<file path="src/rtl/mem_ctrl_pkg.sv">
// Shared types and constants for the data-memory access sequencer:
// FSM state encoding, the two memory opcodes and the load/store funct3 codes.
package mem_ctrl_pkg;

    typedef enum logic [1:0] {
        ST_IDLE  = 2'b00,
        ST_BUSY  = 2'b01,
        ST_DONE  = 2'b10,
        ST_FAULT = 2'b11
    } mem_state_t;

    localparam logic [6:0] OP_LOAD  = 7'b0000011;
    localparam logic [6:0] OP_STORE = 7'b0100011;

    // Bit 2 of funct3 marks the unsigned load variants; stores never set it.
    localparam logic [2:0] F3_B  = 3'b000;
    localparam logic [2:0] F3_H  = 3'b001;
    localparam logic [2:0] F3_W  = 3'b010;
    localparam logic [2:0] F3_BU = 3'b100;
    localparam logic [2:0] F3_HU = 3'b101;

    localparam int WAIT_W = 8;

endpackage

</file>
<file path="src/rtl/mem_lane_steer.sv">
// Combinational byte-lane steering: replicates store data across lanes,
// builds big-endian byte enables, checks alignment and picks the load shift.
module mem_lane_steer
    import mem_ctrl_pkg::*;
(
    input  logic [2:0]  funct3,
    input  logic [1:0]  byte_off,
    input  logic [31:0] store_data,
    output logic [31:0] wdata,
    output logic [3:0]  wmask,
    output logic        aligned,
    output logic [4:0]  load_shift
);

    // Byte offset 0 lives in lane 3, so masks shift right as the offset grows.
    always_comb begin
        wdata      = store_data;
        wmask      = 4'b0000;
        aligned    = 1'b0;
        load_shift = {byte_off, 3'b000};
        case (funct3)
            F3_B, F3_BU: begin
                wdata   = {4{store_data[7:0]}};
                wmask   = 4'b1000 >> byte_off;
                aligned = 1'b1;
            end
            F3_H, F3_HU: begin
                wdata   = {2{store_data[15:0]}};
                wmask   = (byte_off == 2'b00) ? 4'b1100 : 4'b0011;
                aligned = ~byte_off[0];
            end
            F3_W: begin
                wdata   = store_data;
                wmask   = 4'b1111;
                aligned = (byte_off == 2'b00);
            end
            default: begin
                aligned = 1'b0;
            end
        endcase
    end

endmodule

</file>
<file path="src/rtl/mem_access_ctrl.sv">
// Load/store sequencer between execute and the shared data-memory port:
// runs one req/ack bus transaction per access, stalls execute, and times out.
module mem_access_ctrl #(
    parameter int XLEN    = 32,
    parameter int TIMEOUT = 64
) (
    input  logic            clk,
    input  logic            reset,
    input  logic            valid,
    input  logic [11:0]     operation,
    input  logic [XLEN-1:0] addr,
    input  logic [XLEN-1:0] store_data,
    output logic            stall,
    output logic            done,
    output logic            fault,
    output logic [31:0]     memData,
    output logic            mem_req,
    output logic            mem_we,
    output logic [31:0]     mem_addr,
    output logic [31:0]     mem_wdata,
    output logic [3:0]      mem_wmask,
    input  logic            mem_ack,
    input  logic [31:0]     mem_rdata
);

    import mem_ctrl_pkg::*;

    localparam logic [WAIT_W-1:0] WAIT_LAST = WAIT_W'(TIMEOUT - 1);
    localparam logic [WAIT_W-1:0] WAIT_MAX  = '1;

    mem_state_t        state;
    mem_state_t        next_state;
    logic [WAIT_W-1:0] wait_cnt;
    logic [4:0]        shift_q;
    logic [31:0]       mem_data_q;

    logic [6:0]  opcode;
    logic [2:0]  funct3;
    logic        is_load;
    logic        is_store;
    logic        start;
    logic        legal;
    logic        accept;
    logic [31:0] lane_wdata;
    logic [3:0]  lane_wmask;
    logic        lane_aligned;
    logic [4:0]  lane_shift;
    logic        enter_busy;
    logic        leave_busy;
    logic        unused_op_bits;

    assign opcode         = operation[6:0];
    assign funct3         = operation[9:7];
    assign unused_op_bits = ^operation[11:10];
    assign is_load        = (opcode == OP_LOAD);
    assign is_store       = (opcode == OP_STORE);
    assign start          = valid & (is_load | is_store);

    mem_lane_steer u_steer (
        .funct3     (funct3),
        .byte_off   (addr[1:0]),
        .store_data (store_data[31:0]),
        .wdata      (lane_wdata),
        .wmask      (lane_wmask),
        .aligned    (lane_aligned),
        .load_shift (lane_shift)
    );

    // Unsigned funct3 codes only exist for loads, so a store using one is illegal.
    assign legal  = lane_aligned & (is_load | ~funct3[2]);
    assign accept = start & legal;

    always_comb begin
        next_state = state;
        case (state)
            ST_IDLE: begin
                if (start) begin
                    next_state = legal ? ST_BUSY : ST_FAULT;
                end
            end
            ST_BUSY: begin
                if (mem_ack) begin
                    next_state = ST_DONE;
                end else if (wait_cnt == WAIT_LAST) begin
                    next_state = ST_FAULT;
                end
            end
            ST_DONE: begin
                next_state = accept ? ST_BUSY : ST_IDLE;
            end
            ST_FAULT: begin
                next_state = ST_IDLE;
            end
            default: begin
                next_state = ST_IDLE;
            end
        endcase
    end

    assign stall = (state == ST_BUSY) |
                   (((state == ST_IDLE) | (state == ST_DONE)) & accept);
    assign done    = (state == ST_DONE);
    assign fault   = (state == ST_FAULT);
    assign memData = mem_data_q;

    assign enter_busy = (state != ST_BUSY) & (next_state == ST_BUSY);
    assign leave_busy = (state == ST_BUSY) & (next_state != ST_BUSY);

    // Bus outputs are loaded on entry to BUSY and cleared on exit, so they are
    // glitch-free registers and the write strobes are quiet whenever req is low.
    always_ff @(posedge clk or posedge reset) begin
        if (reset) begin
            state      <= ST_IDLE;
            wait_cnt   <= '0;
            shift_q    <= '0;
            mem_data_q <= 32'h0;
            mem_req    <= 1'b0;
            mem_we     <= 1'b0;
            mem_wmask  <= 4'b0000;
            mem_addr   <= 32'h0;
            mem_wdata  <= 32'h0;
        end else begin
            state <= next_state;
            if (enter_busy) begin
                mem_req   <= 1'b1;
                mem_we    <= is_store;
                mem_wmask <= lane_wmask;
                mem_addr  <= {addr[31:2], 2'b00};
                mem_wdata <= lane_wdata;
                shift_q   <= lane_shift;
                wait_cnt  <= '0;
            end else if (leave_busy) begin
                mem_req   <= 1'b0;
                mem_we    <= 1'b0;
                mem_wmask <= 4'b0000;
            end else if ((state == ST_BUSY) && (wait_cnt != WAIT_MAX)) begin
                wait_cnt <= wait_cnt + 1'b1;
            end
            if ((state == ST_BUSY) && mem_ack && !mem_we) begin
                mem_data_q <= mem_rdata << shift_q;
            end
        end
    end

endmodule

</file>
<file path="config.mk">
export PLATFORM = asap7
export DESIGN_NAME = mem_access_ctrl
export DESIGN_NICKNAME = d
export VERILOG_FILES = /design/src/rtl/mem_ctrl_pkg.sv /design/src/rtl/mem_lane_steer.sv /design/src/rtl/mem_access_ctrl.sv
export SDC_FILE = /design/constraint.sdc
export NUM_CORES = 1
export LEC_CHECK = 0
export ABC_AREA = 0
export BUFFER_PORTS_ARGS = -buffer_cell BUFx2_ASAP7_75t_R
export CORE_AREA = 1 1 16.5 12.9
export CORNER = TC
export DETAILED_ROUTE_END_ITERATION = 12
export DIE_AREA = 0 0 17.5 13.9
export PLACE_DENSITY = 0.78
export SYNTH_ARGS = -nofsm -noshare
export SYNTH_HDL_FRONTEND = slang
export SYNTH_SLANG_ARGS = --single-unit
</file>
<file path="constraint.sdc">
# times in ps, capacitances in fF
create_clock -name clk -period 460 [get_ports clk]
set_clock_uncertainty 20 [all_clocks]
set_input_delay 46 -clock clk [delete_from_list [all_inputs] [get_ports clk]]
set_output_delay 46 -clock clk [all_outputs]
set_load 2 [all_outputs]
</file>
<file path="asap7_excerpts/config.mk">
# Some lines of asap7/config.mk
# A value set with ?= is a default, which the design's own settings replace.
export DONT_USE_CELLS          = *x1p*_ASAP7* *xp*_ASAP7*
export DONT_USE_CELLS          += SDF* ICG*
export MIN_ROUTING_LAYER       ?= M2
export MIN_CLK_ROUTING_LAYER   ?= M4
export MAX_ROUTING_LAYER       ?= M7
</file>
<file path="asap7_excerpts/tech.lef">
# Some lines of asap7/lef/asap7_tech_1x_201209.lef
LAYER M1
  TYPE ROUTING ;
  DIRECTION VERTICAL ;
  PITCH 0.036 ;
  WIDTH 0.018 ;
END M1
LAYER M2
  TYPE ROUTING ;
  DIRECTION HORIZONTAL ;
  WIDTH 0.018 ;
  PITCH 0.045 0.036 ;
END M2
LAYER M3
  TYPE ROUTING ;
  DIRECTION VERTICAL ;
  PITCH 0.036 ;
  WIDTH 0.018 ;
END M3
LAYER M4
  TYPE ROUTING ;
  DIRECTION HORIZONTAL ;
  PITCH 0.048 ;
  WIDTH 0.024 ;
END M4
LAYER M5
  TYPE ROUTING ;
  DIRECTION VERTICAL ;
  PITCH 0.048 ;
  WIDTH 0.024 ;
END M5
LAYER M6
  TYPE ROUTING ;
  DIRECTION HORIZONTAL ;
  PITCH 0.064 ;
  WIDTH 0.032 ;
END M6
LAYER M7
  TYPE ROUTING ;
  DIRECTION VERTICAL ;
  PITCH 0.064 ;
  WIDTH 0.032 ;
  TYPE ROUTING ;
  DIRECTION VERTICAL ;
END M7
# Some lines of asap7/lef/asap7sc7p5t_28_R_1x_220121a.lef
SITE asap7sc7p5t
  CLASS CORE ;
  SIZE 0.054 BY 0.270 ;
END asap7sc7p5t
</file>
<file path="asap7_excerpts/setRC.tcl">
# Some lines of asap7/setRC.tcl
# kohm/um and fF/um, for estimates until the routed wires are extracted.
set_layer_rc -layer M2 -resistance 4.62311E-02 -capacitance 1.84542E-01
set_layer_rc -layer M3 -resistance 3.63251E-02 -capacitance 1.53955E-01
set_layer_rc -layer M4 -resistance 2.03083E-02 -capacitance 1.89434E-01
set_layer_rc -layer M5 -resistance 1.93005E-02 -capacitance 1.71593E-01
set_layer_rc -layer M6 -resistance 1.18619E-02 -capacitance 1.76146E-01
set_layer_rc -layer M7 -resistance 1.25311E-02 -capacitance 1.47030E-01
set_wire_rc -signal -resistance 3.23151E-02 -capacitance 1.73323E-01
set_wire_rc -clock -resistance 5.13971E-02 -capacitance 1.44549E-01
</file>
<file path="asap7_excerpts/cells.lib">
/* Excerpt of the cell library that the flow read, with its values unchanged. It holds, for a
   selection of cell families, the type with the most instances after synthesis of run 1. Some cells
   of the worst setup path after layout of run 1 are included. Delay tables are given for some arcs
   of that path. The other tables are samples, cut to their first index points. All files have the
   units and conditions of the first. Everything else is left out. */
/* asap7/lib/NLDM/asap7sc7p5t_AO_RVT_TT_nldm_211120.lib.gz */
library (asap7sc7p5t_AO_RVT_TT_nldm_211120) {
  delay_model : table_lookup;
  capacitive_load_unit (1,ff);
  leakage_power_unit : "1pW";
  time_unit : "1ps";
  voltage_unit : "1V";
  nom_temperature : 25;
  nom_voltage : 0.7;
  operating_conditions (PVT_0P7V_25C) {
    process : 1;
    temperature : 25;
    voltage : 0.7;
  }
  power_lut_template (power_template_7x7_x1) {
    variable_1 : input_transition_time;
    variable_2 : total_output_net_capacitance;
  }
  cell (AO21x1_ASAP7_75t_R) {
    area : 0.08748;
    leakage_power () {
      value : 121.333;
    }
    pin (Y) {
      direction : output;
      function : "(A1 * A2) + (B)";
      max_capacitance : 46.08;
      internal_power () {
        related_pin : "B";
        when : "(!A1 * !A2)";
        rise_power (power_template_7x7_x1) {
          index_1 ("5, 10, 20");
          index_2 ("0.72, 1.44");
          values ( \
            "0.101072, 0.105126", \
            "0.096912, 0.100737", \
            "0.092836, 0.0960597" \
          );
        }
      }
    }
    pin (A1) {
      direction : input;
      capacitance : 0.556025;
    }
    pin (A2) {
      direction : input;
      capacitance : 0.57002;
    }
    pin (B) {
      direction : input;
      capacitance : 0.570737;
    }
  }
}
/* asap7/lib/NLDM/asap7sc7p5t_INVBUF_RVT_TT_nldm_220122.lib.gz */
library (asap7sc7p5t_INVBUF_RVT_TT_nldm_211120) {
  lu_table_template (delay_template_7x7_x1) {
    variable_1 : input_net_transition;
    variable_2 : total_output_net_capacitance;
  }
  cell (BUFx2_ASAP7_75t_R) {
    area : 0.0729;
    leakage_power () {
      value : 136.426;
    }
    pin (Y) {
      direction : output;
      function : "A";
      max_capacitance : 92.16;
    }
    pin (A) {
      direction : input;
      capacitance : 0.534279;
    }
  }
  cell (BUFx3_ASAP7_75t_R) {
    area : 0.08748;
    pin (Y) {
      direction : output;
      function : "A";
      max_capacitance : 92.16;
      timing () {
        related_pin : "A";
        timing_sense : positive_unate;
        timing_type : combinational;
        cell_fall (delay_template_7x7_x1) {
          index_1 ("5, 10, 20, 40, 80, 160, 320");
          index_2 ("1.44, 2.88, 5.76, 11.52, 23.04, 46.08, 92.16");
          values ( \
            "16.6395, 18.8667, 22.6254, 29.2754, 41.9648, 67.0208, 116.975", \
            "18.3329, 20.5664, 24.3236, 30.9962, 43.6936, 68.7655, 118.733", \
            "22.0225, 24.2364, 27.9728, 34.4761, 47.1618, 72.2073, 122.171", \
            "28.2286, 30.5576, 34.4179, 41.1153, 53.6814, 78.6843, 128.637", \
            "36.802, 39.3076, 43.3931, 50.3196, 63.009, 88.0221, 137.98", \
            "48.5232, 51.374, 55.7983, 62.9923, 75.8811, 100.929, 150.946", \
            "64.3952, 67.6884, 72.6856, 80.5673, 93.6845, 118.575, 168.232" \
          );
        }
      }
    }
    pin (A) {
      direction : input;
      capacitance : 0.62959;
    }
  }
  cell (INVx1_ASAP7_75t_R) {
    area : 0.04374;
    leakage_power () {
      value : 51.1588;
    }
    pin (Y) {
      direction : output;
      function : "!A";
      max_capacitance : 46.08;
    }
    pin (A) {
      direction : input;
      capacitance : 0.619928;
    }
  }
}
/* asap7/lib/NLDM/asap7sc7p5t_OA_RVT_TT_nldm_211120.lib.gz */
library (asap7sc7p5t_OA_RVT_TT_nldm_211120) {
  cell (OA21x2_ASAP7_75t_R) {
    area : 0.10206;
    leakage_power () {
      value : 177.822;
    }
    pin (Y) {
      direction : output;
      function : "(A1 * B) + (A2 * B)";
      max_capacitance : 92.16;
    }
    pin (A1) {
      direction : input;
      capacitance : 0.554684;
    }
    pin (A2) {
      direction : input;
      capacitance : 0.584891;
    }
    pin (B) {
      direction : input;
      capacitance : 0.572654;
    }
  }
}
/* asap7/lib/NLDM/asap7sc7p5t_SEQ_RVT_TT_nldm_220123.lib */
library (asap7sc7p5t_SEQ_RVT_TT_nldm_220123) {
  lu_table_template (delay_template_7x7) {
    variable_1 : input_net_transition;
    variable_2 : total_output_net_capacitance;
  }
  power_lut_template (passive_power_template_7x1) {
    variable_1 : input_transition_time;
  }
  cell (DFFASRHQNx1_ASAP7_75t_R) {
    area : 0.37908;
    leakage_power () {
      value : 288.555;
    }
    pin (QN) {
      direction : output;
      function : "IQN";
      max_capacitance : 46.08;
      timing () {
        related_pin : "CLK";
        timing_sense : non_unate;
        timing_type : rising_edge;
        cell_fall (delay_template_7x7) {
          index_1 ("5, 10, 20, 40, 80, 160, 320");
          index_2 ("0.72, 1.44, 2.88, 5.76, 11.52, 23.04, 46.08");
          values ( \
            "52.3163, 58.133, 67.2161, 80.6453, 102.26, 141.037, 216.121", \
            "54.0278, 59.8579, 68.9454, 82.3745, 103.994, 142.767, 217.848", \
            "57.3852, 63.2169, 72.3062, 85.7377, 107.359, 146.133, 221.215", \
            "63.0432, 68.8819, 77.9739, 91.4094, 113.046, 151.79, 226.828", \
            "71.2421, 77.1001, 86.1947, 99.6339, 121.274, 160.028, 235.072", \
            "82.509, 88.3227, 97.4044, 110.844, 132.466, 171.227, 246.26", \
            "97.6352, 103.419, 112.47, 125.896, 147.549, 186.348, 261.403" \
          );
        }
      }
    }
    pin (CLK) {
      direction : input;
      capacitance : 0.462899;
      internal_power () {
        when : "(!D * !RESETN * !SETN * !QN)";
        rise_power (passive_power_template_7x1) {
          index_1 ("5, 10, 20");
          values ( \
            "0.267014, 0.264108, 0.259228" \
          );
        }
      }
    }
    pin (D) {
      direction : input;
      capacitance : 0.561679;
    }
    pin (RESETN) {
      direction : input;
      capacitance : 0.73979;
    }
    pin (SETN) {
      direction : input;
      capacitance : 1.07945;
    }
    ff (IQN,IQNN) {
      clear : "!SETN";
      clocked_on : "CLK";
      next_state : "!D";
      preset : "!RESETN";
    }
  }
}
</file>
== Use of the excerpt's cells after synthesis of run 1 ==
Cells by type
  INVx1: number 125, area of all instances 5.468 um2
  DFFASRHQNx1: number 112, area of all instances 42.457 um2
  AO21x1: number 98, area of all instances 8.573 um2
  OA21x2: number 68, area of all instances 6.940 um2
  BUFx2: number 34, area of all instances 2.479 um2
  BUFx3: number 7, area of all instances 0.612 um2
  types not in the excerpt (28): number 216, area of all instances 22.045 um2
  total: number 660, area of all instances 88.574 um2

== Slew, load and delay along the final worst setup path of run 1 ==
Extracted parasitics: loads include the wires, and delays are computed at the effective capacitance, not at the whole load.
Start of the path
  path kind: flip-flop to output port
  clock arrival at the launching flip-flop: 68.0 ps
Arc by arc
  DFFASRHQNx1: timing arc CLK to QN, transitions rise to fall, input wire delay 0.0 ps, input transition 31.6 ps, load 0.64 fF, arc delay 60.0 ps, output arrival 128.1 ps
  BUFx3: timing arc A to Y, transitions fall to fall, input wire delay 0.0 ps, input transition 20.0 ps, load 6.99 fF, arc delay 28.9 ps, output arrival 157.0 ps
  INVx1: timing arc A to Y, transitions fall to rise, input wire delay 0.4 ps, input transition 21.4 ps, load 2.28 fF, arc delay 19.1 ps, output arrival 176.5 ps
  AND3x1: timing arc A to Y, transitions rise to rise, input wire delay 0.1 ps, input transition 25.1 ps, load 3.83 fF, arc delay 41.3 ps, output arrival 217.9 ps
  AOI21x1: timing arc B to Y, transitions rise to fall, input wire delay 0.2 ps, input transition 40.8 ps, load 3.48 fF, arc delay 25.0 ps, output arrival 243.1 ps
  NAND2x1: timing arc B to Y, transitions fall to rise, input wire delay 0.3 ps, input transition 33.9 ps, load 1.18 fF, arc delay 19.1 ps, output arrival 262.6 ps
  BUFx2: timing arc A to Y, transitions rise to rise, input wire delay 0.2 ps, input transition 23.3 ps, load 2.20 fF, arc delay 24.8 ps, output arrival 287.6 ps
End of the path
  arrival time: 287.8 ps
  required time: 394.0 ps
  path slack: 106.2 ps

==> results of run 1 <==
-- logic make-up after synthesis --
kind of cell / share of synthesized area, %
AO/OA/AOI/OAI: 27.6
buffers and inverters: 9.96
AND/OR/NAND/NOR: 14.1
flip-flops: 47.9
other: 0.0988
XOR/XNOR: 0.181
adder cells (fa/ha/maj): 0.148
-- flip-flops by register name, summed over array words and instances, names as in the netlist --
name       count
mem_wdata     32
memData       32
shift_q        2
mem_addr      30
mem_we         1
state          2
wait_cnt       8
mem_req        1
mem_wmask      4
-- path summary, 6_finish.rpt --
| path | startpoint | end | slack [ps] | cells past startpoint |
|---|---|---|---|---|
| setup reg to reg | wait_cnt[0] | wait_cnt[3] | 109 | 5 |
| hold reg to reg | mem_wdata[25] | mem_wdata[25] | 36 | 1 |
| max in group asynchronous | reset | mem_wdata[22] | 277 | 4 |
| hold / removal | addr[9] | mem_addr[9] | 5 | 4 |
| setup / recovery | state[0] | stall | 106 | 6 |
| min in group asynchronous | reset | mem_addr[23] | 6 | 3 |
-- cells in the final DEF (no fill, tap or decap), types with 19 or more instances in the layout --
cell type and count:
AO21x1_ASAP7_75t_R 98, BUFx2_ASAP7_75t_R 327, DFFASRHQNx1_ASAP7_75t_R 112, TIEHIx1_ASAP7_75t_R 112
OR3x1_ASAP7_75t_R 20, AOI21x1_ASAP7_75t_R 19, NAND2x1_ASAP7_75t_R 32, OA21x2_ASAP7_75t_R 68
INVx1_ASAP7_75t_R 124, OA211x2_ASAP7_75t_R 26, AND2x2_ASAP7_75t_R 29
-- stage by stage --
| step | cell area [um2] | hold WS, ps | power [mW] | cells |
|---|---|---|---|---|
| after floorplan | 93.5 | 32.7 | 0.443 | 772 |
| after global placement | 109 | 37.7 | 0.511 | 1040 |
| after detailed placement | 109 | 38.3 | 0.513 | 1040 |
| after CTS | 119 | 4.41 | 0.674 | 1170 |
| after global routing | 119 | 3.17 | 0.697 | 1170 |
| final | 119 | 5.37 | 0.673 | 1170 |
-- worst reg2reg max path: stages, from the launching register on --
cell and delay (ps):
DFFASRHQNx1_ASAP7_75t_R 94, OR5x1_ASAP7_75t_R 68, OR4x1_ASAP7_75t_R 50, AOI21x1_ASAP7_75t_R 37
OR3x1_ASAP7_75t_R 37, AO222x2_ASAP7_75t_R 32
-- per-layer routing --
| layer | track usage [%] | up-vias |
|---|---|---|
| M7 | 0 | - |
| M6 | 0 | 0 |
| M5 | 3.41 | 0 |
| M4 | 3.97 | 117 |
| M3 | 20.8 | 648 |
| M2 | 27.6 | 4208 |
| M1 | - | 2905 |
-- timing repair --
action,in CTS,in global routing
setup buffers,0,0
endpoints found under the hold margin,80,0
hold buffers,115,0
setup endpoints to repair,0,0
-- power breakdown --
part           leakage [nW]  internal (mW)  switching, mW  total (mW)
registers              18.2          0.262         0.0184       0.280
clock network          1.92         0.0495         0.0995       0.149
logic                  72.5          0.121          0.122       0.243
-- cell type report --
type,count,area (um2),area share (%)
well taps,86,2.51,2.10
flip-flops and latches,112,42.5,35.5
repair buffers,340,25.0,21.0
clock inverters,5,0.700,0.586
tie cells,114,4.99,4.17
inverters,125,5.50,4.60
clock buffers,10,1.09,0.915
multi-input cells,378,37.2,31.1
==> impl_metrics.py, run 1 <==
metrics = {
    "floorplanning": {
        "core_area_um2": 179,
        "floorplan.die.width_um": 17.5,
        "ios": 217,
        "dieArea_um2": 243,
        "num_rows": 43,
        "floorplan.die.height_um": 13.9,
        "floorplan.initialDensity_pct": 49.4,
    },
    "cts": {
        "clock-sinks": 112,
        "h-tree-depth": 3,
        "cts_inserted_buffers": 9,
        "clk_latency_ps": 69,
        "clock-root-buffer": "BUFx4_ASAP7_75t_R",
        "cts_buffer_depth": 2,
        "cts_repair_resize_count": 0,
        "tritoncts": "built",
        "clk_pin_slew_ps": 34,
    },
    "drt": {
        "wl_m4_um": 343,
        "dr_total_vias": 7878,
        "post_drt_wl_per_cell_um": 1.94,
        "dr.max_layer_used": "M5",
        "final_antenna_net_count": 0,
        "first_pass_iters": 4,
        "drt_iter0_markers": 189,
        "route.layer.m2.wl_um": 797,
        "route.detailed.drc": 0,
        "drt-vias-per-instance": 6.73,
        "drt-total-wl_um": 2280,
        "m3WireLength_um": 1030,
    },
    "worst_setup_path": {
        "critical-path-max-stage-delay_ps": 60,
        "worstPathArrival_ps": 288,
        "crit_path_cell_trace": "BUFx3, INVx1, AND3x1, AOI21x1, NAND2x1, BUFx2",
        "critical_path.top_delay_family": "buffers and inverters",
        "maximum_fanout_along_the_worst_path": 9,
        "crit_path_class": "reg2out",
        "slowest_stage": "DFFASRHQNx1_ASAP7_75t_R",
        "endpoint_kind": "output pin",
        "required_ps": 394,
        "buffer_and_inverter_count_on_the_worst_path": 3,
        "start_kind": "flop",
    },
    "global_route": {
        "grt.overflow.total": 0,
        "globalRouteTotalUtil_pct": 11.3,
        "first_global_vias": 7287,
        "grt_start_max_net_pins": 67,
        "grt_pass1_wl_um": 3580,
    },
    "power_and_ir_drop": {
        "power.density_mw_per_mm2": 5630,
        "power.ir.vdd_worst_mv": 3.38,
        "total_leakage_power_nw": 92.6,
    },
    "sta": {
        "setup_violations": 0,
        "finalHoldViolations": 0,
        "clock.fmax_mhz": 2830,
        "final_critical_path_share_of_the_clock_period_pct": 76.9,
        "relSlewSlack_pct": 28.6,
        "timing.final.max_slew_violations": 0,
        "setup_tns_ps": 0,
        "layout_setup_ws_ps": 106,
        "final.min_clock_period_ps": 354,
        "setup_repair_after_global_routing_missed_its_margin": "no",
        "worst-slew-pin-transition_ps": 229,
    },
    "logic_synthesis": {
        "ys.flop_type": "DFFASRHQNx1_ASAP7_75t_R",
        "ys_seq_elements": 112,
        "async_reset_ff_share_pct": 100,
        "seq_area_frac_synth_pct": 47.9,
        "netlist-cell-type-count": 34,
        "syn-cell-area_um2": 88.6,
        "ys_warn_count": 1,
        "synth.avg_cell_area_um2": 0.134,
        "synthesis.instances": 660,
        "synth.top_cells.by_area": "DFFASRHQNx1_ASAP7_75t_R 48%, AO21x1_ASAP7_75t_R 9.7%, OA21x2_ASAP7_75t_R 7.8%, INVx1_ASAP7_75t_R 6.2%, OA211x2_ASAP7_75t_R 3.4%",
        "yosys.cell_count.top_type": "INVx1_ASAP7_75t_R",
        "yosysTopAreaCellShare_pct": 47.9,
        "post-synth-top-area-cell": "DFFASRHQNx1_ASAP7_75t_R",
        "yosys-top-cells-count": "125 x INVx1_ASAP7_75t_R, 112 x DFFASRHQNx1_ASAP7_75t_R, 98 x AO21x1_ASAP7_75t_R",
    },
    "finish": {
        "layout-area-overhead-vs-synth_pct": 34.9,
        "final.fill_count": 966,
        "total_inserted_antenna_cells": 0,
        "final_core_utilization_pct": 66.6,
        "design.final.nets": 1192,
        "drive_above_1_share_pct": 46.3,
    },
    "worst_hold_path": {
        "worst_hold_path_type": "in2reg",
    },
    "placed_design": {
        "dp_hpwl_um": 1590,
        "portBuffers": 212,
        "dp_worst_setup_slack_ps": 110,
        "place_congestion": 0.554,
    },
    "flow_run": {
        "timing.max_cap.violations": 0,
    },
    "outcome": {
        "outcome": "finished clean",
    },
}
Power figures use the tool's default switching activity.
==> inputs of run 2 (changes only) <==
--- a/config.mk
+++ b/config.mk
@@ -5,13 +5,13 @@
 export SDC_FILE = /design/constraint.sdc
 export NUM_CORES = 1
 export LEC_CHECK = 0
-export ABC_AREA = 0
+export ABC_AREA = 1
 export BUFFER_PORTS_ARGS = -buffer_cell BUFx2_ASAP7_75t_R
-export CORE_AREA = 1 1 16.5 12.9
+export CORE_AREA = 1 1 17.3 13.5
 export CORNER = TC
 export DETAILED_ROUTE_END_ITERATION = 12
-export DIE_AREA = 0 0 17.5 13.9
-export PLACE_DENSITY = 0.78
+export DIE_AREA = 0 0 18.3 14.5
+export PLACE_DENSITY = 0.76
 export SYNTH_ARGS = -nofsm -noshare
 export SYNTH_HDL_FRONTEND = slang
 export SYNTH_SLANG_ARGS = --single-unit
==> constraint.sdc (replaced) <==
# times in ps, capacitances in fF
create_clock -name clk -period 340 [get_ports clk]
set_clock_uncertainty 20 [all_clocks]
set_input_delay 34 -clock clk [delete_from_list [all_inputs] [get_ports clk]]
set_output_delay 34 -clock clk [all_outputs]
set_load 2 [all_outputs]
==> run 2 against run 1 <==
Against the previous run:
- synthesized area increased by 10%
- first-iteration DRC count decreased by 11%
- the flow now finishes with violations (negative setup slack)
- sequential share of layout area decreased by 5.2 points
- clock power increased by 25%
- combinational power increased by 110%
- register-to-register slack got worse by 110 ps
- critical path depth increased by 2
- cell count increased by 13%
- clock-buffer cell count decreased by 1
- setup slack got worse by 120 ps
- largest power group unchanged
- non-clock buffer count increased by 143
==> impl_metrics.py, run 2 <==
metrics = {
    "flow_run": {
        "timing.max_cap.violations": 0,
    },
    "worst_hold_path": {
        "worst_hold_startpoint": "operation[5]",
        "worst_hold_path_type": "in2reg",
    },
    "logic_synthesis": {
        "seq_area_frac_synth_pct": 43.5,
        "ys_warn_count": 1,
        "yosysTopAreaCellShare_pct": 43.5,
        "async_reset_ff_share_pct": 100,
        "synth.avg_cell_area_um2": 0.148,
        "synthesis.instances": 662,
        "post-synth-top-area-cell": "DFFASRHQNx1_ASAP7_75t_R",
        "netlist-cell-type-count": 31,
        "synth.top_cells.by_area": "DFFASRHQNx1_ASAP7_75t_R 43%, NAND3x1_ASAP7_75t_R 11%, OAI21x1_ASAP7_75t_R 11%, INVx1_ASAP7_75t_R 5.6%, AO21x1_ASAP7_75t_R 5.4%",
        "yosys.cell_count.top_type": "INVx1_ASAP7_75t_R",
        "ys_seq_elements": 112,
        "yosys-top-cells-count": "126 x INVx1_ASAP7_75t_R, 112 x DFFASRHQNx1_ASAP7_75t_R, 94 x OAI21x1_ASAP7_75t_R",
        "ys.flop_type": "DFFASRHQNx1_ASAP7_75t_R",
        "syn-cell-area_um2": 97.7,
    },
    "worst_setup_path": {
        "crit_path_cell_trace": "NAND2x1, BUFx3, NOR3x1, OAI21x1, NAND3x2, BUFx6f, NAND2x2, BUFx6f",
        "startpoint": "state[0]",
        "required_ps": 286,
        "critical-path-max-stage-delay_ps": 81,
        "critical_path.top_delay_family": "flip-flops",
        "maximum_fanout_along_the_worst_path": 4,
        "worstPathArrival_ps": 300,
        "endpoint_kind": "output pin",
        "slowest_stage": "DFFASRHQNx1_ASAP7_75t_R",
        "cpMostUsedCell": "BUFx6f_ASAP7_75t_R",
        "start_kind": "flop",
        "crit_path_class": "reg2out",
        "buffer_and_inverter_count_on_the_worst_path": 3,
        "regToRegStartpoint": "wait_cnt[1]",
    },
    "sta": {
        "finalHoldViolations": 0,
        "relSlewSlack_pct": 54.3,
        "layout_setup_ws_ps": -14.3,
        "worst-slew-pin-transition_ps": 146,
        "timing.final.max_slew_violations": 0,
        "final_critical_path_share_of_the_clock_period_pct": 104,
        "setup_violations": 1,
        "clock.fmax_mhz": 2820,
        "final.min_clock_period_ps": 354,
        "setup_tns_ps": -14.3,
        "setup_repair_after_global_routing_missed_its_margin": "yes",
        "post_route_hold_slack_ps": 3.39,
    },
    "cts": {
        "tritoncts": "built",
        "cts_buffer_depth": 2,
        "clock-root-buffer": "BUFx4_ASAP7_75t_R",
        "clock-sinks": 112,
        "cts_inserted_buffers": 9,
        "clk_pin_slew_ps": 32,
        "clk_latency_ps": 68,
        "h-tree-depth": 3,
    },
    "placed_design": {
        "dp_worst_setup_slack_ps": 10.7,
        "dpl-instance-area_um2": 120,
        "dp_hpwl_um": 1720,
        "place_congestion": 0.573,
        "portBuffers": 212,
        "place_inst": 1065,
    },
    "floorplanning": {
        "core_area_um2": 202,
        "floorplan.initialDensity_pct": 48.4,
        "num_rows": 46,
        "dieArea_um2": 265,
        "floorplan.die.height_um": 14.5,
        "ios": 217,
        "floorplan.die.width_um": 18.3,
    },
    "finish": {
        "final_core_utilization_pct": 69.3,
        "drive_above_1_share_pct": 46.2,
        "layout.cell_area.non_filler_um2": 140,
        "final.fill_count": 927,
        "most_frequent_standard_cell_in_the_layout_excluding_fill_and_tap_cells": "BUFx2_ASAP7_75t_R",
        "most-common-layout-cells": "424 x BUFx2_ASAP7_75t_R, 124 x INVx1_ASAP7_75t_R, 112 x DFFASRHQNx1_ASAP7_75t_R, 112 x TIEHIx1_ASAP7_75t_R, 94 x OAI21x1_ASAP7_75t_R",
        "total_inserted_antenna_cells": 0,
        "layout-area-overhead-vs-synth_pct": 43.1,
        "finish.cell_count_without_fillers": 1317,
        "design.final.nets": 1334,
    },
    "outcome": {
        "outcome": "complete, but fails checks",
        "failed_checks": "negative setup slack",
    },
    "drt": {
        "dr_total_vias": 8682,
        "drt-total-wl_um": 2640,
        "drt_iter0_markers": 168,
        "post_drt_wl_per_cell_um": 2.01,
        "route.detailed.drc": 0,
        "first_pass_iters": 4,
        "drt-vias-per-instance": 6.59,
        "final_antenna_net_count": 0,
    },
    "global_route": {
        "globalRouteTotalUtil_pct": 11.8,
        "grt_pass1_wl_um": 4080,
        "first_global_vias": 8177,
        "grt.overflow.total": 0,
        "grt_start_max_net_pins": 72,
    },
    "power_and_ir_drop": {
        "power.ir.vdd_worst_mv": 5.76,
        "total_power_mw": 1.22,
        "power.density_mw_per_mm2": 8730,
        "total_leakage_power_nw": 112,
    },
}
==> run 2: cell types whose count changed in the layout (fill, tap and decap cells not counted), sizes merged, moves of 8 or more <==
cell | previous run | this run
AO21 | 99 | 60
AO22 | 9 | 25
AO32 | 0 | 8
AOI21 | 19 | 8
BUF | 350 | 492
NAND2 | 32 | 15
NAND3 | 1 | 72
OA21 | 68 | 16
OA211 | 26 | 0
OAI21 | 5 | 94
OR2 | 17 | 0
OR3 | 20 | 1
==> run 2: area by class of cell <==
type                            instances  area [um2]  area share (%)
Clock buffer                            9       0.919           0.657
Clock inverter                          5       0.423           0.302
Inverter                              131        5.86            4.19
Multi-Input combinational cell        371        44.3            31.7
Sequential cell                       112        42.5            30.4
Tap cell                               92        2.68            1.92
Tie cell                              114        4.99            3.57
Timing Repair Buffer                  483        38.2            27.3
==> run 2: final timing paths <==
kind                           endpoint  slack, ps  depth (start not counted)
hold reg to reg             mem_addr[2]         35                          1
hold / removal                   mem_we          3                          5
min in group asynchronous  mem_addr[13]          5                          4
max in group asynchronous  mem_addr[30]        188                          5
setup reg to reg           mem_wdata[6]       0.08                         11
setup / recovery                  stall        -14                          8
==> run 2: cell families after synthesis <==
family                 synth area share (%)
AO/OA/AOI/OAI                          24.9
XOR/XNOR                              0.821
buffers and inverters                  11.5
flip-flops                             43.5
other                                0.0896
AND/OR/NAND/NOR                        19.3
==> run 2: worst register-to-register path: cells and delay by family, from the launching register on <==
kind | cells | stage delay, ps
flops | 1 | 74
simple gates | 5 | 108
buf+inv | 3 | 77
compound gates | 3 | 44
==> run 2: per-layer routing <==
layer / GRT usage [%] / wire [um] / vias up
M1: - / - / 3178
M2: 27.2 / 900 / 4601
M3: 23.7 / 1290 / 775
M4: 4.22 / 370 / 128
M5: 2.74 / 86 / 0
M6: 0 / 0 / 0
M7: 0 / 0 / -
==> run 2: repair_timing <==
| item | 4_1_cts | 5_1_grt |
|---|---|---|
| hold endpoints to repair | 138 | 11 |
| setup buffers | 8 | 11 |
| cloned | 0 | 6 |
| endpoints found under the setup margin | 1 | 79 |
| resized for setup | 4 | 14 |
| hold buffers | 203 | 10 |
| pin swaps | 6 | 7 |
==> run 2: report_power, final <==
| part | leakage (nW) | switching [mW] | internal, mW |
|---|---|---|---|
| Combinational | 91.4 | 0.261 | 0.251 |
| Clock | 1.56 | 0.130 | 0.0556 |
| Sequential | 18.9 | 0.0741 | 0.450 |
| Total | 112 | 0.465 | 0.756 |
==> inputs of run 3 (changes only) <==
==> constraint.sdc (replaced) <==
# times in ps, capacitances in fF
create_clock -name clk -period 350 [get_ports clk]
set_clock_uncertainty 20 [all_clocks]
set_input_delay 35 -clock clk [delete_from_list [all_inputs] [get_ports clk]]
set_output_delay 35 -clock clk [all_outputs]
set_load 2 [all_outputs]
==> run 3 against run 2 <==
Against the previous run:
- the run still ends with negative setup slack unresolved
- clock power is 18% higher
- via count is 3.4% lower
- first-iteration DRC count is 11% higher
- critical path depth is 1 higher
- combinational power is 4% lower
==> impl_metrics.py, run 3 (same netlist as run 2, synthesis figures left out) <==
metrics = {
    "drt": {
        "final_antenna_net_count": 0,
        "wl_m4_um": 343,
        "first_pass_iters": 3,
        "dr_total_vias": 8383,
        "drt-vias-per-instance": 6.44,
        "drt_iter0_markers": 186,
        "drt-total-wl_um": 2520,
        "route.detailed.drc": 0,
        "post_drt_wl_per_cell_um": 1.94,
        "m3WireLength_um": 1210,
        "route.layer.m2.wl_um": 888,
    },
    "sta": {
        "finalHoldViolations": 0,
        "clock.fmax_mhz": 2790,
        "worst-slew-pin-transition_ps": 165,
        "final_critical_path_share_of_the_clock_period_pct": 103,
        "layout_setup_ws_ps": -8.75,
        "setup_repair_after_global_routing_missed_its_margin": "yes",
        "final.min_clock_period_ps": 359,
        "timing.final.max_slew_violations": 0,
        "relSlewSlack_pct": 48.5,
        "setup_violations": 1,
    },
    "finish": {
        "total_inserted_antenna_cells": 0,
        "layout-area-overhead-vs-synth_pct": 41.2,
        "layout.cell_area.non_filler_um2": 138,
        "drive_above_1_share_pct": 45.4,
        "final.fill_count": 928,
        "design.final.nets": 1316,
        "most_frequent_standard_cell_in_the_layout_excluding_fill_and_tap_cells": "BUFx2_ASAP7_75t_R",
        "most-common-layout-cells": "423 x BUFx2_ASAP7_75t_R, 124 x INVx1_ASAP7_75t_R, 112 x DFFASRHQNx1_ASAP7_75t_R, 112 x TIEHIx1_ASAP7_75t_R, 94 x OAI21x1_ASAP7_75t_R",
    },
    "outcome": {
        "failed_checks": "negative setup slack",
        "outcome": "complete, but fails checks",
    },
    "floorplanning": {
        "floorplan.initialDensity_pct": 48.4,
        "num_rows": 46,
        "dieArea_um2": 265,
        "core_area_um2": 202,
        "floorplan.die.width_um": 18.3,
        "floorplan.die.height_um": 14.5,
        "ios": 217,
    },
    "cts": {
        "clock-root-buffer": "BUFx4_ASAP7_75t_R",
        "h-tree-depth": 3,
        "tritoncts": "built",
        "cts_buffer_depth": 2,
        "clock-sinks": 112,
        "cts_inserted_buffers": 9,
        "clk_pin_slew_ps": 34,
        "clk_latency_ps": 69,
    },
    "placed_design": {
        "portBuffers": 212,
        "dpl-instance-area_um2": 119,
        "place_congestion": 0.567,
        "dp_hpwl_um": 1650,
    },
    "global_route": {
        "globalRouteTotalUtil_pct": 11.5,
        "grt.overflow.total": 0,
        "first_global_vias": 7809,
        "grt_start_max_net_pins": 72,
        "grt_pass1_wl_um": 3970,
    },
    "worst_setup_path": {
        "slowest_stage": "DFFASRHQNx1_ASAP7_75t_R",
        "worstPathArrival_ps": 304,
        "startpoint": "state[0]",
        "crit_path_class": "reg2out",
        "endpoint_kind": "output pin",
        "start_kind": "flop",
        "crit_path_cell_trace": "BUFx3, INVx2, AND3x1, AOI21x1, OAI21x1, NAND3x2, BUFx6f, NAND2x2, BUFx3",
        "critical-path-max-stage-delay_ps": 76,
        "worstReg2RegEnd": "shift_q[4]",
        "cpMostUsedCell": "BUFx3_ASAP7_75t_R",
        "rrSetupSlack_ps": 5,
        "cell_depth_of_the_worst_flop_to_flop_path": 11,
        "maximum_fanout_along_the_worst_path": 3,
        "required_ps": 295,
        "regToRegStartpoint": "wait_cnt[1]",
    },
    "power_and_ir_drop": {
        "total_leakage_power_nw": 107,
        "power.ir.vdd_worst_mv": 4.98,
        "total_power_mw": 1.22,
        "power.density_mw_per_mm2": 8860,
    },
    "worst_hold_path": {
        "worst_hold_path_type": "in2async",
    },
    "flow_run": {
        "timing.max_cap.violations": 0,
    },
}
==> run 3: cell count changes in the layout (fill, tap and decap cells not counted), moves of 2 or more <==
cell / before / now
BUFx4f_ASAP7_75t_R: 2 / 0
BUFx3_ASAP7_75t_R: 35 / 30
BUFx10_ASAP7_75t_R: 0 / 3
INVx3_ASAP7_75t_R: 4 / 2
BUFx6f_ASAP7_75t_R: 19 / 9
==> run 3: timing repair <==
item / in CTS / in global routing
setup endpoints to repair: 1 / 65
endpoints found under the hold margin: 137 / 10
pin swaps: 7 / 4
hold buffers: 203 / 9
resized for setup: 5 / 3
gates cloned: 0 / 1
setup buffers: 11 / 4
==> run 3: worst max path at each step <==
stage,end,slack (ps),depth (start not counted)
after detailed placement,mem_addr[18],10,10
final,stall,-9,9
after global routing,stall,-24,9
after CTS,stall,-12,9
after floorplan,wait_cnt[0],15,10
after global placement,mem_addr[6],16,10
==> run 3: routing by layer <==
layer / GRT usage [%] / share of wire [%]
M3: 22.1 / 48
M4: 4.42 / 14
M2: 27.0 / 35
M6: 0 / 0
M5: 2.71 / 3.3
M7: 0 / 0
==> run 3: report_power, final <==
| group | internal (mW) | switching [mW] | leakage (nW) | total, mW |
|---|---|---|---|---|
| registers | 0.437 | 0.0719 | 18.9 | 0.509 |
| logic | 0.242 | 0.252 | 85.7 | 0.494 |
| clock network | 0.0874 | 0.131 | 2.44 | 0.219 |
==> run 3: final cells by class <==
cell class              count  area [um2]  share of cell area [%]
tie cells                 114        4.99                    3.61
clock buffers              12        1.50                    1.09
well taps                  92        2.68                    1.94
repair buffers            466        36.0                    26.1
flip-flops and latches    112        42.5                    30.8
inverters                 131        5.86                    4.25
multi-input cells         370        44.1                    31.9
clock inverters             4       0.408                   0.296
==> run 3: worst max-delay path: cells and delay by family, from the launching register on <==
kind	cells	cell delay [ps]
buf+inv	4	82
flops	1	76
simple gates	3	49
compound gates	2	27
==> run 3: stage by stage <==
step / cells / setup slack (ps) / TNS, ps / hold slack (ps) / util [%]
finish: 1301 / -8.75 / -8.75 / 1.84 / 68.3
global route: 1301 / -23.7 / -30.8 / 0.124 / 68.3
CTS: 1287 / -11.8 / -11.8 / 0.0348 / 67.6
detailed placement: 1057 / 9.96 / 0 / 36.6 / 58.7
global placement: 1057 / 16.2 / 0 / 36.0 / 58.7
floorplan: 774 / 14.8 / 0 / 21.6 / -
